**src/rtl/mem_axi_bridge_pkg.sv**
```systemverilog
// Shared definitions for the MMU data-port to AXI4 bridge: AXI burst and
// size encodings and the bridge state enumeration.
package mem_axi_bridge_pkg;

  localparam logic [1:0] AXI_BURST_INCR = 2'b01;

  typedef enum logic [2:0] {
    AXI_SIZE_1B = 3'd0,
    AXI_SIZE_2B = 3'd1,
    AXI_SIZE_4B = 3'd2
  } axi_size_t;

  typedef enum logic [2:0] {
    IDLE,
    RD_AR,
    RD_R,
    WR_AWW,
    WR_B
  } mem_axi_state_t;

  // The SRAM-side size code maps straight onto the low bits of AXI AxSIZE.
  function automatic axi_size_t to_axi_size(input logic [1:0] size);
    return axi_size_t'({1'b0, size});
  endfunction

endpackage

```
**src/rtl/mem_axi_bridge.sv**
```systemverilog
// mem_axi_bridge: converts the physical-address SRAM-like request stream
// (req / addr_ok / data_ok) coming out of the MMU data port into single-beat
// AXI4 transactions. One transaction is in flight at a time; read data is
// registered and completion is a one-cycle data_ok pulse.
//
// Optional build macro MEM_AXI_EARLY_WACK_EN: when defined, a store reports
// data_ok as soon as both AW and W have been accepted instead of waiting for
// the B response. The FSM still waits in WR_B for the response before it
// accepts another request.
module mem_axi_bridge
  import mem_axi_bridge_pkg::*;
#(
  parameter int          ID_WIDTH = 4,
  parameter int unsigned AXI_ID   = 1
) (
  input  logic                clk,
  input  logic                reset,
  // SRAM-like request side
  input  logic                req,
  input  logic                we,
  input  logic [1:0]          size,
  input  logic [31:0]         addr,
  input  logic [3:0]          wstrb,
  input  logic [31:0]         wdata,
  output logic                addr_ok,
  output logic                data_ok,
  output logic [31:0]         rdata,
  // AXI read-address channel
  output logic [ID_WIDTH-1:0] arid,
  output logic                arvalid,
  output logic [31:0]         araddr,
  output logic [7:0]          arlen,
  output logic [2:0]          arsize,
  output logic [1:0]          arburst,
  input  logic                arready,
  // AXI read-data channel
  input  logic [ID_WIDTH-1:0] rid,
  input  logic [31:0]         rdata_axi,
  input  logic [1:0]          rresp,
  input  logic                rlast,
  input  logic                rvalid,
  output logic                rready,
  // AXI write-address channel
  output logic [ID_WIDTH-1:0] awid,
  output logic                awvalid,
  output logic [31:0]         awaddr,
  output logic [7:0]          awlen,
  output logic [2:0]          awsize,
  output logic [1:0]          awburst,
  input  logic                awready,
  // AXI write-data channel
  output logic [31:0]         wdata_axi,
  output logic [3:0]          wstrb_axi,
  output logic                wlast,
  output logic                wvalid,
  input  logic                wready,
  // AXI write-response channel
  input  logic [ID_WIDTH-1:0] bid,
  input  logic [1:0]          bresp,
  input  logic                bvalid,
  output logic                bready
);

  mem_axi_state_t state;
  mem_axi_state_t state_next;

  logic [31:0] addr_q;
  logic [31:0] wdata_q;
  logic [3:0]  wstrb_q;
  logic [1:0]  size_q;
  logic        we_q;

  logic aw_done;
  logic w_done;
  logic aw_hs;
  logic w_hs;
  logic both_done;
  logic data_ok_next;

  // Response codes and IDs are not used by this bridge.
  logic unused_inputs;
  assign unused_inputs = ^{rid, rresp, rlast, bid, bresp};

  // Handshake-side outputs are decoded from the state so every valid drops
  // the moment the FSM returns to IDLE, including on reset.
  assign addr_ok = req && (state == IDLE);
  assign arvalid = (state == RD_AR);
  assign rready  = (state == RD_R);
  assign awvalid = (state == WR_AWW) && !aw_done;
  assign wvalid  = (state == WR_AWW) && !w_done;
  assign bready  = (state == WR_B);

  assign arid      = ID_WIDTH'(AXI_ID);
  assign araddr    = addr_q;
  assign arlen     = 8'd0;
  assign arsize    = to_axi_size(size_q);
  assign arburst   = AXI_BURST_INCR;
  assign awid      = ID_WIDTH'(AXI_ID);
  assign awaddr    = addr_q;
  assign awlen     = 8'd0;
  assign awsize    = to_axi_size(size_q);
  assign awburst   = AXI_BURST_INCR;
  assign wdata_axi = wdata_q;
  assign wstrb_axi = wstrb_q;
  assign wlast     = 1'b1;

  // Next-state and completion-pulse decode for the single-outstanding FSM.
  always_comb begin
    state_next   = state;
    data_ok_next = 1'b0;
    aw_hs        = awvalid && awready;
    w_hs         = wvalid && wready;
    both_done    = (aw_done || aw_hs) && (w_done || w_hs);
    case (state)
      IDLE: begin
        if (req) begin
          state_next = we ? WR_AWW : RD_AR;
        end
      end
      RD_AR: begin
        if (arready) begin
          state_next = RD_R;
        end
      end
      RD_R: begin
        if (rvalid) begin
          state_next   = IDLE;
          data_ok_next = !we_q;
        end
      end
      WR_AWW: begin
        if (both_done) begin
          state_next = WR_B;
`ifdef MEM_AXI_EARLY_WACK_EN
          data_ok_next = we_q;
`endif
        end
      end
      WR_B: begin
        if (bvalid) begin
          state_next = IDLE;
`ifndef MEM_AXI_EARLY_WACK_EN
          data_ok_next = we_q;
`endif
        end
      end
      default: state_next = IDLE;
    endcase
  end

  // State register with synchronous reset back to IDLE.
  always_ff @(posedge clk) begin
    if (reset) begin
      state <= IDLE;
    end else begin
      state <= state_next;
    end
  end

  // Capture the request fields at acceptance; they drive AXI for the whole transaction.
  always_ff @(posedge clk) begin
    if (addr_ok) begin
      addr_q  <= addr;
      size_q  <= size;
      we_q    <= we;
      wstrb_q <= wstrb;
      wdata_q <= wdata;
    end
  end

  // Track AW and W acceptance separately since they may complete in any order.
  always_ff @(posedge clk) begin
    if (reset || (state != WR_AWW)) begin
      aw_done <= 1'b0;
      w_done  <= 1'b0;
    end else begin
      if (aw_hs) begin
        aw_done <= 1'b1;
      end
      if (w_hs) begin
        w_done <= 1'b1;
      end
    end
  end

  // Registered load data and completion pulse.
  always_ff @(posedge clk) begin
    if (reset) begin
      data_ok <= 1'b0;
      rdata   <= 32'd0;
    end else begin
      data_ok <= data_ok_next;
      if ((state == RD_R) && rvalid) begin
        rdata <= rdata_axi;
      end
    end
  end

endmodule

```
**config.mk**
```make
export PLATFORM = asap7
export DESIGN_NAME = mem_axi_bridge
export DESIGN_NICKNAME = d
export VERILOG_FILES = /design/src/rtl/mem_axi_bridge_pkg.sv /design/src/rtl/mem_axi_bridge.sv
export SDC_FILE = /design/constraint.sdc
export NUM_CORES = 1
export LEC_CHECK = 0
export ABC_AREA = 1
export BUFFER_PORTS_ARGS = -buffer_cell BUFx3_ASAP7_75t_R
export CAP_MARGIN = 20
export CORE_ASPECT_RATIO = 0.5
export CORE_MARGIN = 1.2
export CORE_UTILIZATION = 47
export CORNER = TC
export DETAILED_ROUTE_END_ITERATION = 12
export PLACE_DENSITY = 0.81
export SLEW_MARGIN = 5
export SYNTH_ARGS = -nofsm -noshare
export SYNTH_HDL_FRONTEND = slang
export SYNTH_SLANG_ARGS = --single-unit
```
**constraint.sdc**
```tcl
# times in ps, capacitances in fF
create_clock -name clk -period 260 [get_ports clk]
set_input_delay 13 -clock clk [delete_from_list [all_inputs] [get_ports clk]]
set_output_delay 13 -clock clk [all_outputs]
set_load 2 [all_outputs]
```
==> impl_metrics.csv, run 1 <==
group,metric,value,unit
layout,final_cell_utilization_of_the_core,74.4,%
floorplan,core-area,144,sq um
worst_setup_path,endpoint_kind_of_the_worst_setup_timing_path,"primary output",
drt,wl,1950,microns
synthesis,netlist_area,70.0,sq um
global_route,grt_pass1_wl,2850,microns
clock_network,tritoncts_num_sinks,109,
min_path,hp-class,"primary input to flip-flop",
clock_network,ctsHtreeMaxLevel,3,
worst_setup_path,crit_type,"flip-flop to primary output",
worst_setup_path,worstPathRequired,247,ps
floorplan,die_h,11.0,microns
floorplan,floorplan.io_pins,298,
drt,number_of_remaining_drc_errors,0,
drt,avg_vias_per_cell,6.04,
power_and_ir_drop,seq_power_share,39.9,%
placed_design,dp_worst_setup_slack,15.8,ps
run_status,outcome,"finished clean",
synthesis,number_of_cells_produced_by_synthesis,565,
global_route,global_route.usage.m3,21.2,%
drt,detailedRoute.firstIterationViolations,131,
floorplan,die-width,19.7,microns
layout,finish.net_count,1127,
global_route,global_route.usage.total,10.1,%
timing,finalWorstSetupSlack,8.91,ps
floorplan,floorplan.rows,31,
placed_design,dpl.hpwl,1240,microns
power_and_ir_drop,pwr-share-clk,15.0,%
clock_network,clockRootBuffer,"BUFx4",
power_and_ir_drop,power.switching_fraction,32.7,%
timing,setup-violations-final,0,
worst_setup_path,path_max_fanout,4,
synthesis,syn_area_per_cell,0.124,sq um
worst_setup_path,critical_path.startpoint_type,"flip-flop",
clock_network,clock_pin_transition_on_the_worst_setup_and_hold_timing_paths,31,ps
floorplan,effective_utilization_at_floorplan,48.7,%
global_route,grt_max_degree,72,
layout,area_growth,52.6,%
layout,final_layout_size_suffix_gt1_share,66.2,%
power_and_ir_drop,peakVddDrop,4.33,mV
power_and_ir_drop,p_int,1.22,mW
synthesis,synth_ff_type,"DFFHQNx1",
synthesis,synthArstFlopShare,0,%
global_route,grtUsagem2,18.3,%
layout,most-common-layout-cells,"BUFx3 (261), BUFx2 (230), INVx1 (113)",
timing,timing.final.crit_share,96.6,%
clock_network,clockBufferDepth,2,
clock_network,insertion_delay,66,ps
timing,worst_slew_pin_slew,107,ps
timing,relSlewSlack,66.5,%
synthesis,yosys.cell_types.count,30,
timing,timing.final.crit_period,251,ps
clock_network,cts_tree,"done",
drt,vias,6462,
layout,finish.cell_count_without_fillers,1070,
clock_network,tritoncts.num_buffers,9,
power_and_ir_drop,p_leak,103,nW
layout,antenna_cells_inserted,0,
power_and_ir_drop,total_switching_power,0.591,mW
placed_design,placedCellCount,821,
drt,final_ant_viol_nets,0,
power_and_ir_drop,total_power,1.81,mW
drt,wl_per_cell,1.82,microns
timing,finalHoldViolCount,0,
timing,final_max_slew_viol_count,0,
timing,clock-skew-final,3.93,ps
synthesis,yosysWarningCount,1,
power_and_ir_drop,combPwrFrac,45.2,%
layout,filler_cell_count,555,
global_route,globalRoutem4Util,4.09,%
floorplan,floorplan.die_area,217,sq um
layout,leading_cell_type_in_the_layout_fill_and_taps_excluded,"BUFx3",
timing,clock.fmax,3980,MHz
global_route,number_of_global_route_vias_before_repair,6082,
placed_design,place_congestion,0.539,
power_and_ir_drop,powerDensity,16900,nW/um^2
drt,drt-pass1-iter-count,4,
worst_setup_path,arrival_time_of_the_worst_setup_path,238,ps
job,max_cap_viol_count,0,
global_route,overflow_left_after_global_routing,0,
placed_design,io_buffers,253,
synthesis,postSynthRegisterBits,109,
synthesis,synth-seq-area-share,45.4,%
global_route,globalRoute.busiestLayer,"M3",
## stage by stage
step           hold WS [ps]  area, sq um  TNS (ps)
4_1_cts               -24.7          102         0
5_1_grt                4.34          107     -2.47
6_report               5.45          107         0
3_3_place_gp           26.2         87.6         0
2_1_floorplan          7.71         71.3         0
3_5_place_dp           27.3         87.6         0
## cell usage after synthesis (2+ instances only)
cell type  count  area [sq um]
BUFx2         83          6.05
DFFHQNx1     109          31.8
AND3x1        71          6.21
NAND3x1        2         0.321
OA21x2        67          6.84
BUFx3          3         0.262
BUFx6f         4         0.583
BUFx12f        7          1.84
INVx1        113          4.94
AOI21x1        3         0.350
NAND2x2        2         0.292
NAND2x1        2         0.175
AO21x1         2         0.175
OA211x2        2         0.233
AND2x2         3         0.262
AO21x2        70          7.14
INVx2          3         0.175
NOR3x1         4         0.642
NOR2x1         4         0.350
## power by group through the flow
stage               registers, mW  clock network [mW]  logic (mW)
finish                      0.721               0.271       0.818
global route                0.727               0.284       0.852
CTS                         0.720               0.276       0.796
detailed placement          0.745                   0       0.742
global placement            0.743                   0       0.737
floorplan                   0.740                   0       0.514
## state kept, by name, indices dropped and copies added (netlist names)
signal and cells:
araddr 32, aw_done 1, data_ok 1, rdata 32, size_q 2, state 3
w_done 1, wdata_axi 32, we_q 1, wstrb_axi 4
## per-layer routing
layer  wire (microns)  share of wire [%]  vias up
M7                  0                  0        -
M6                  0                  0        0
M5                173                8.9        0
M4                198                 10      197
M3                984                 50      481
M2                594                 30     3232
M1                  -                  -     2552
## area by class of cell
type                       count  area [sq um]  share of cell area (%)
clock buffer                  11          1.24                    1.16
clock inverter                 5         0.889                   0.832
tie                           31          1.36                    1.27
timing repair buffer         496          40.4                    37.8
inverter                     118          5.38                    5.03
tap                           62          1.81                    1.69
sequential                   109          31.8                    29.8
multi-input combinational    238          24.0                    22.5
## worst max-delay path: stages, from the launching register on
cell and delay, ps:
DFFHQNx2 82, NAND2x2 23, NOR2x2 15, AND2x4 28
BUFx6f 21
## path summary, 6_finish.rpt
| check | startpoint | end | slack, ps | depth (start not counted) |
|---|---|---|---|---|
| hold / removal | arready | state[0]$_SDFFE_PP0P_ | 5 | 5 |
| hold reg to reg | rdata[13]$_SDFFE_PP0P_ | rdata[13]$_SDFFE_PP0P_ | 67 | 2 |
| setup / recovery | state[2]$_SDFFE_PP0P_ | addr_ok | 9 | 4 |
| setup reg to reg | state[1]$_SDFFE_PP0P_ | wdata_axi[3]$_DFFE_PP_ | 9 | 7 |
## kinds of logic after synthesis
group                  Yosys count  synth area share (%)
and+or+nand+nor                 92                  12.8
other                            2                 0.125
DFF                            109                  45.4
buffers and inverters          216                  20.3
AOI/OAI and AO/OA              146                  21.4
## timing repair
action,in CTS,in global routing
endpoints found under the hold margin,108,27
setup buffers,3,0
cloned,0,0
resized for setup,1,4
endpoints found under the setup margin,3,3
hold buffers,171,59
Power figures use the tool's default switching activity.
==> run 2: changes to the inputs <==
Settings changed: BUFFER_PORTS_ARGS -buffer_cell BUFx3_ASAP7_75t_R to unset, CORE_UTILIZATION 47 to 35, CTS_BUF_LIST set to BUFx8_ASAP7_75t_R, DONT_BUFFER_PORTS set to 1, PLACE_DENSITY 0.81 to 0.5.
==> run 2 against run 1 <==
  * First-iteration DRC count shrank 27%
  * Sequential power is essentially flat
  * Register-to-register slack gained 5 ps
  * Via count shrank 19%
  * Design area shrank 21%
  * Largest cell class is now sequential cells
  * Routed wire length shrank 14%
  * Global-route usage shrank 3.3 points
==> impl_metrics.csv, run 2 (synthesis results as in run 1) <==
group,metric,value,unit
placed_design,place_congestion,0.539,
power_and_ir_drop,p_leak,75.8,nW
power_and_ir_drop,powerDensity,18600,nW/um^2
drt,m2_length,574,microns
worst_setup_path,endpoint_kind_of_the_worst_setup_timing_path,"primary output",
clock_network,tritoncts_num_sinks,109,
placed_design,io_buffers,0,
drt,avg_vias_per_cell,6.35,
global_route,grt_max_degree,74,
drt,wl_per_cell,2.04,microns
drt,wl,1680,microns
drt,drt-pass1-iter-count,4,
worst_setup_path,arrival_time_of_the_worst_setup_path,235,ps
timing,finalHoldViolCount,0,
timing,relSlewSlack,76.5,%
global_route,global_route.usage.total,6.72,%
layout,antenna_cells_inserted,0,
timing,setup-violations-final,0,
clock_network,clock_pin_transition_on_the_worst_setup_and_hold_timing_paths,20,ps
run_status,outcome,"finished clean",
clock_network,clockBufferDepth,2,
drt,vias,5224,
floorplan,effective_utilization_at_floorplan,36.2,%
timing,clock-skew-final,3.32,ps
drt,m3RoutedLength,745,microns
drt,detailroute.wirelength.m4,213,microns
worst_setup_path,crit_type,"flip-flop to primary output",
drt,number_of_remaining_drc_errors,0,
worst_setup_path,timing.reg2reg.setup_slack,14,ps
drt,detailedRoute.firstIterationViolations,96,
worst_setup_path,critical_path.startpoint_type,"flip-flop",
timing,worst_slew_pin_slew,75.2,ps
global_route,grt_pass1_wl,2330,microns
floorplan,floorplan.io_pins,298,
clock_network,insertion_delay,56,ps
floorplan,die_h,12.4,microns
floorplan,core-area,194,sq um
min_path,hp-class,"primary input to flip-flop",
floorplan,floorplan.die_area,278,sq um
timing,timing.final.crit_share,95.3,%
power_and_ir_drop,total_power,1.57,mW
floorplan,die-width,22.4,microns
layout,finish.net_count,871,
worst_setup_path,path_max_fanout,4,
clock_network,cts_tree,"done",
job,max_cap_viol_count,0,
worst_setup_path,worstPathRequired,247,ps
placed_design,dpl.hpwl,1080,microns
timing,timing.final.crit_period,248,ps
clock_network,tritoncts.num_buffers,9,
placed_design,placed_inst_area,66.1,sq um
layout,final_layout_size_suffix_gt1_share,54.3,%
global_route,number_of_global_route_vias_before_repair,4567,
timing,rsz0062_at_grt,"no",
global_route,overflow_left_after_global_routing,0,
layout,leading_cell_type_in_the_layout_fill_and_taps_excluded,"BUFx2",
timing,final_max_slew_viol_count,0,
layout,area_growth,20.9,%
timing,finalSetupTns,0,ps
drt,final_ant_viol_nets,0,
layout,most-common-layout-cells,"BUFx2 (225), INVx1 (114), DFFHQNx1 (108)",
timing,clock.fmax,4030,MHz
clock_network,clockRootBuffer,"BUFx8",
layout,finish.instance_area,84.7,sq um
floorplan,floorplan.rows,36,
clock_network,ctsHtreeMaxLevel,3,
power_and_ir_drop,peakVddDrop,5.31,mV
## run 2: changes by cell type in the layout (fill, tap and decap cells not counted), sizes merged
cell	previous run	this run
BUF	507	249
CKINVDC	2	0
INV	121	124
## run 2: worst paths after layout
| path | from | endpoint | cells after the start |
|---|---|---|---|
| worst max-delay path | state[2]$_SDFFE_PP0P_ | wvalid | 4 |
| worst max register to register | state[0]$_SDFFE_PP0P_ | rdata[15]$_SDFFE_PP0P_ | 7 |
| worst min-delay path | rvalid | state[2]$_SDFFE_PP0P_ | 5 |
| worst min register to register | rdata[5]$_SDFFE_PP0P_ | rdata[5]$_SDFFE_PP0P_ | 2 |
## run 2: power by group
group          internal, mW  leakage [nW]  total [mW]  switching (mW)
sequential            0.689          24.8       0.721          0.0320
clock                 0.126          2.51       0.294           0.168
combinational         0.239          48.5       0.560           0.321
total                  1.05          75.8        1.57           0.521
## run 2: timing repair
action	in CTS	in global routing
setup buffers	0	1
resized for setup	1	2
hold buffers	120	105
pin swaps	0	1
setup endpoints to repair	2	28
hold endpoints to repair	109	67
## run 2: final cells by class
cell class / count / area, sq um
fill: 983 / 109
sequential: 109 / 31.8
multi-input combinational: 238 / 23.9
timing repair buffer: 240 / 18.1
inverter: 118 / 5.38
tap: 72 / 2.10
clock buffer: 9 / 1.57
tie: 31 / 1.36
clock inverter: 6 / 0.379
## run 2: through the flow
| step | hold slack [ps] | cells | util (%) | worst slack, ps |
|---|---|---|---|---|
| finish | 5.46 | 823 | 43.7 | 12.1 |
| floorplan | 7.71 | 594 | - | 31.9 |
| detailed placement | 8.75 | 582 | 34.1 | 15.6 |
| global route | 1.97 | 823 | 43.7 | 2.25 |
| CTS | -28.6 | 717 | 39.6 | 4.23 |
| global placement | 8.76 | 582 | 34.1 | 17.0 |
## run 2: metal layers
layer,GRT usage (%),up-vias,share of wire (%)
M6,0,0,0
M5,3.35,0,8.8
M1,-,2039,-
M2,12.5,2548,34
M4,5.29,197,13
M7,0,-,0
M3,12.3,440,44
## run 2: worst max-delay path: stages, from the launching register on
cell,delay (ps)
DFFHQNx2,74
BUFx6f,26
AND3x2,31
BUFx3,23
AND2x2,25
==> run 3: changes to the inputs <==
Settings changed: CORE_UTILIZATION 35 to 45, PLACE_DENSITY 0.5 to 0.61.
==> run 3 against run 2 <==
  * Largest cell class unchanged
  * Sequential share of layout area increased by 0.37 points
  * Die area decreased by 19%
  * Via count grew 0.31%
  * The run now ends with setup timing unresolved
  * Critical path depth grew 2
==> impl_metrics.csv, run 3 (synthesis results as in run 1) <==
group,metric,value,unit
run_status,outcome,"finished with violations",
run_status,violations_in_the_final_reports,"setup timing",
clock_network,tritoncts.num_buffers,9,
power_and_ir_drop,powerDensity,18700,nW/um^2
layout,leading_cell_type_in_the_layout_fill_and_taps_excluded,"BUFx2",
timing,finalWorstSetupSlack,-8.37,ps
drt,avg_vias_per_cell,6.49,
timing,finalHoldViolCount,0,
timing,setup-violations-final,10,
clock_network,clock_pin_transition_on_the_worst_setup_and_hold_timing_paths,20,ps
floorplan,floorplan.die_area,225,sq um
timing,timing.final.crit_period,268,ps
global_route,overflow_left_after_global_routing,0,
floorplan,die-width,20.0,microns
placed_design,place_congestion,0.543,
drt,final_ant_viol_nets,0,
layout,most-common-layout-cells,"BUFx2 (223), INVx1 (115), DFFHQNx1 (107)",
job,max_cap_viol_count,0,
clock_network,insertion_delay,56,ps
worst_setup_path,crit_path_max_incr_delay,77,ps
worst_setup_path,endpoint_kind_of_the_worst_setup_timing_path,"flip-flop",
layout,area_growth,19.7,%
global_route,grt_pass1_wl,2270,microns
floorplan,core-area,152,sq um
min_path,hold-path-endpoint,"state[0]$_SDFFE_PP0P_",
timing,worst_slew_pin_slew,136,ps
placed_design,dp_worst_setup_slack,17.1,ps
timing,clock.fmax,3730,MHz
worst_setup_path,critical_path.startpoint_type,"flip-flop",
placed_design,io_buffers,0,
layout,finish.instance_area,83.9,sq um
drt,drt-pass1-iter-count,4,
floorplan,floorplan.rows,32,
clock_network,post_cts_setup_repair_buffer_count,0,
drt,detailedRoute.firstIterationViolations,107,
drt,vias,5240,
min_path,timing.hold.worst.start,"arready",
worst_setup_path,r2r-start,"state[2]$_SDFFE_PP0P_",
clock_network,tritoncts_num_sinks,109,
worst_setup_path,path_max_fanout,71,
timing,hold-worst-slack,4.93,ps
drt,wl,1680,microns
worst_setup_path,worstPathRequired,312,ps
clock_network,cts_tree,"done",
layout,final_layout_size_suffix_gt1_share,53.9,%
min_path,min_path_cells,4,
worst_setup_path,arrival_time_of_the_worst_setup_path,320,ps
worst_setup_path,worstPathCellList,"NAND2x2, NOR2x2, BUFx10, AND3x1, BUFx2, AO21x2",
clock_network,ctsHtreeMaxLevel,3,
layout,final_cell_utilization_of_the_core,55.3,%
power_and_ir_drop,peakVddDrop,4.76,mV
power_and_ir_drop,p_leak,74.3,nW
worst_setup_path,timing.reg2reg.setup_slack,-8,ps
floorplan,effective_utilization_at_floorplan,46.2,%
drt,wl_per_cell,2.08,microns
global_route,number_of_global_route_vias_before_repair,4531,
layout,antenna_cells_inserted,0,
min_path,hp-class,"primary input to flip-flop",
drt,number_of_remaining_drc_errors,0,
placed_design,dpl.hpwl,1040,microns
floorplan,floorplan.io_pins,298,
placed_design,placed_inst_area,65.5,sq um
worst_setup_path,crit_path_top_delay_cell,"DFFHQNx2",
worst_setup_path,crit_type,"flip-flop to flip-flop",
layout,finish.net_count,863,
timing,final_max_slew_viol_count,0,
clock_network,clockRootBuffer,"BUFx8",
clock_network,clockBufferDepth,2,
timing,finalSetupTns,-52.3,ps
timing,clock-skew-final,3.44,ps
global_route,grt_max_degree,74,
floorplan,die_h,11.2,microns
worst_setup_path,reg2regPathDepth,6,
worst_setup_path,timing.rr.end,"araddr[19]$_DFFE_PP_",
global_route,global_route.usage.total,7.98,%
layout,filler_cell_count,706,
timing,relSlewSlack,57.5,%
timing,timing.final.crit_share,103,%
run 3: cell count changes in the layout (fill, tap and decap cells not counted):
cell	change
BUFx3	-6
BUFx2	-2
BUFx10	+1
BUFx12f	-1
INVx1	+1
DFFHQNx2	+1
INVx2	-1
DFFHQNx1	-1
BUFx8	+1
run 3: layer usage:
layer | GRT usage [%] | wire (microns) | up-vias
M1 | - | - | 2024
M2 | 15.5 | 560 | 2543
M3 | 14.5 | 729 | 486
M4 | 5.97 | 255 | 187
M5 | 3.49 | 133 | 0
M6 | 0 | 0 | 0
M7 | 0 | 0 | -
run 3: critical path, delay by kind of cell, from the launching register on:
family / cells / cell delay (ps)
buffers and inverters: 2 / 55
AND/OR/NAND/NOR: 3 / 80
flip-flops: 1 / 77
AO/OA/AOI/OAI: 1 / 24
run 3: worst max-delay path by stage:
stage,startpoint,endpoint,depth (start not counted),slack (ps)
6_report,state[2]$_SDFFE_PP0P_,araddr[19]$_DFFE_PP_,6,-8
5_1_grt,state[2]$_SDFFE_PP0P_,araddr[13]$_DFFE_PP_,6,-9
4_1_cts,state[2]$_SDFFE_PP0P_,araddr[29]$_DFFE_PP_,6,7
3_5_place_dp,state[1]$_SDFFE_PP0P_,rdata[7]$_SDFFE_PP0P_,7,17
3_3_place_gp,state[1]$_SDFFE_PP0P_,rdata[1]$_SDFFE_PP0P_,7,19
2_1_floorplan,state[1]$_SDFFE_PP0P_,rdata[24]$_SDFFE_PP0P_,7,32
run 3: metrics by stage:
stage,cells,power [mW]
floorplan,594,1.25
global placement,569,1.21
detailed placement,569,1.21
CTS,704,1.54
global route,808,1.62
finish,808,1.57
run 3: power by group:
part           switching, mW  internal [mW]  leakage, nW  total (mW)
Combinational          0.319          0.224         46.7       0.543
Sequential            0.0342          0.690         24.8       0.724
Clock                  0.166          0.138         2.72       0.304
run 3: cell type report:
cell class	count	area [sq um]	share of cell area (%)
timing repair buffer	232	17.4	20.7
clock buffer	10	1.75	2.09
tap	64	1.87	2.23
inverter	118	5.38	6.42
sequential	109	31.8	37.9
tie	31	1.36	1.62
multi-input combinational	238	23.9	28.5
clock inverter	6	0.365	0.435
run 3: timing repair:
| item | 4_1_cts | 5_1_grt |
|---|---|---|
| setup endpoints to repair | 0 | 37 |
| gates resized for setup | 0 | 2 |
| hold buffers | 119 | 104 |
| endpoints found under the hold margin | 109 | 72 |
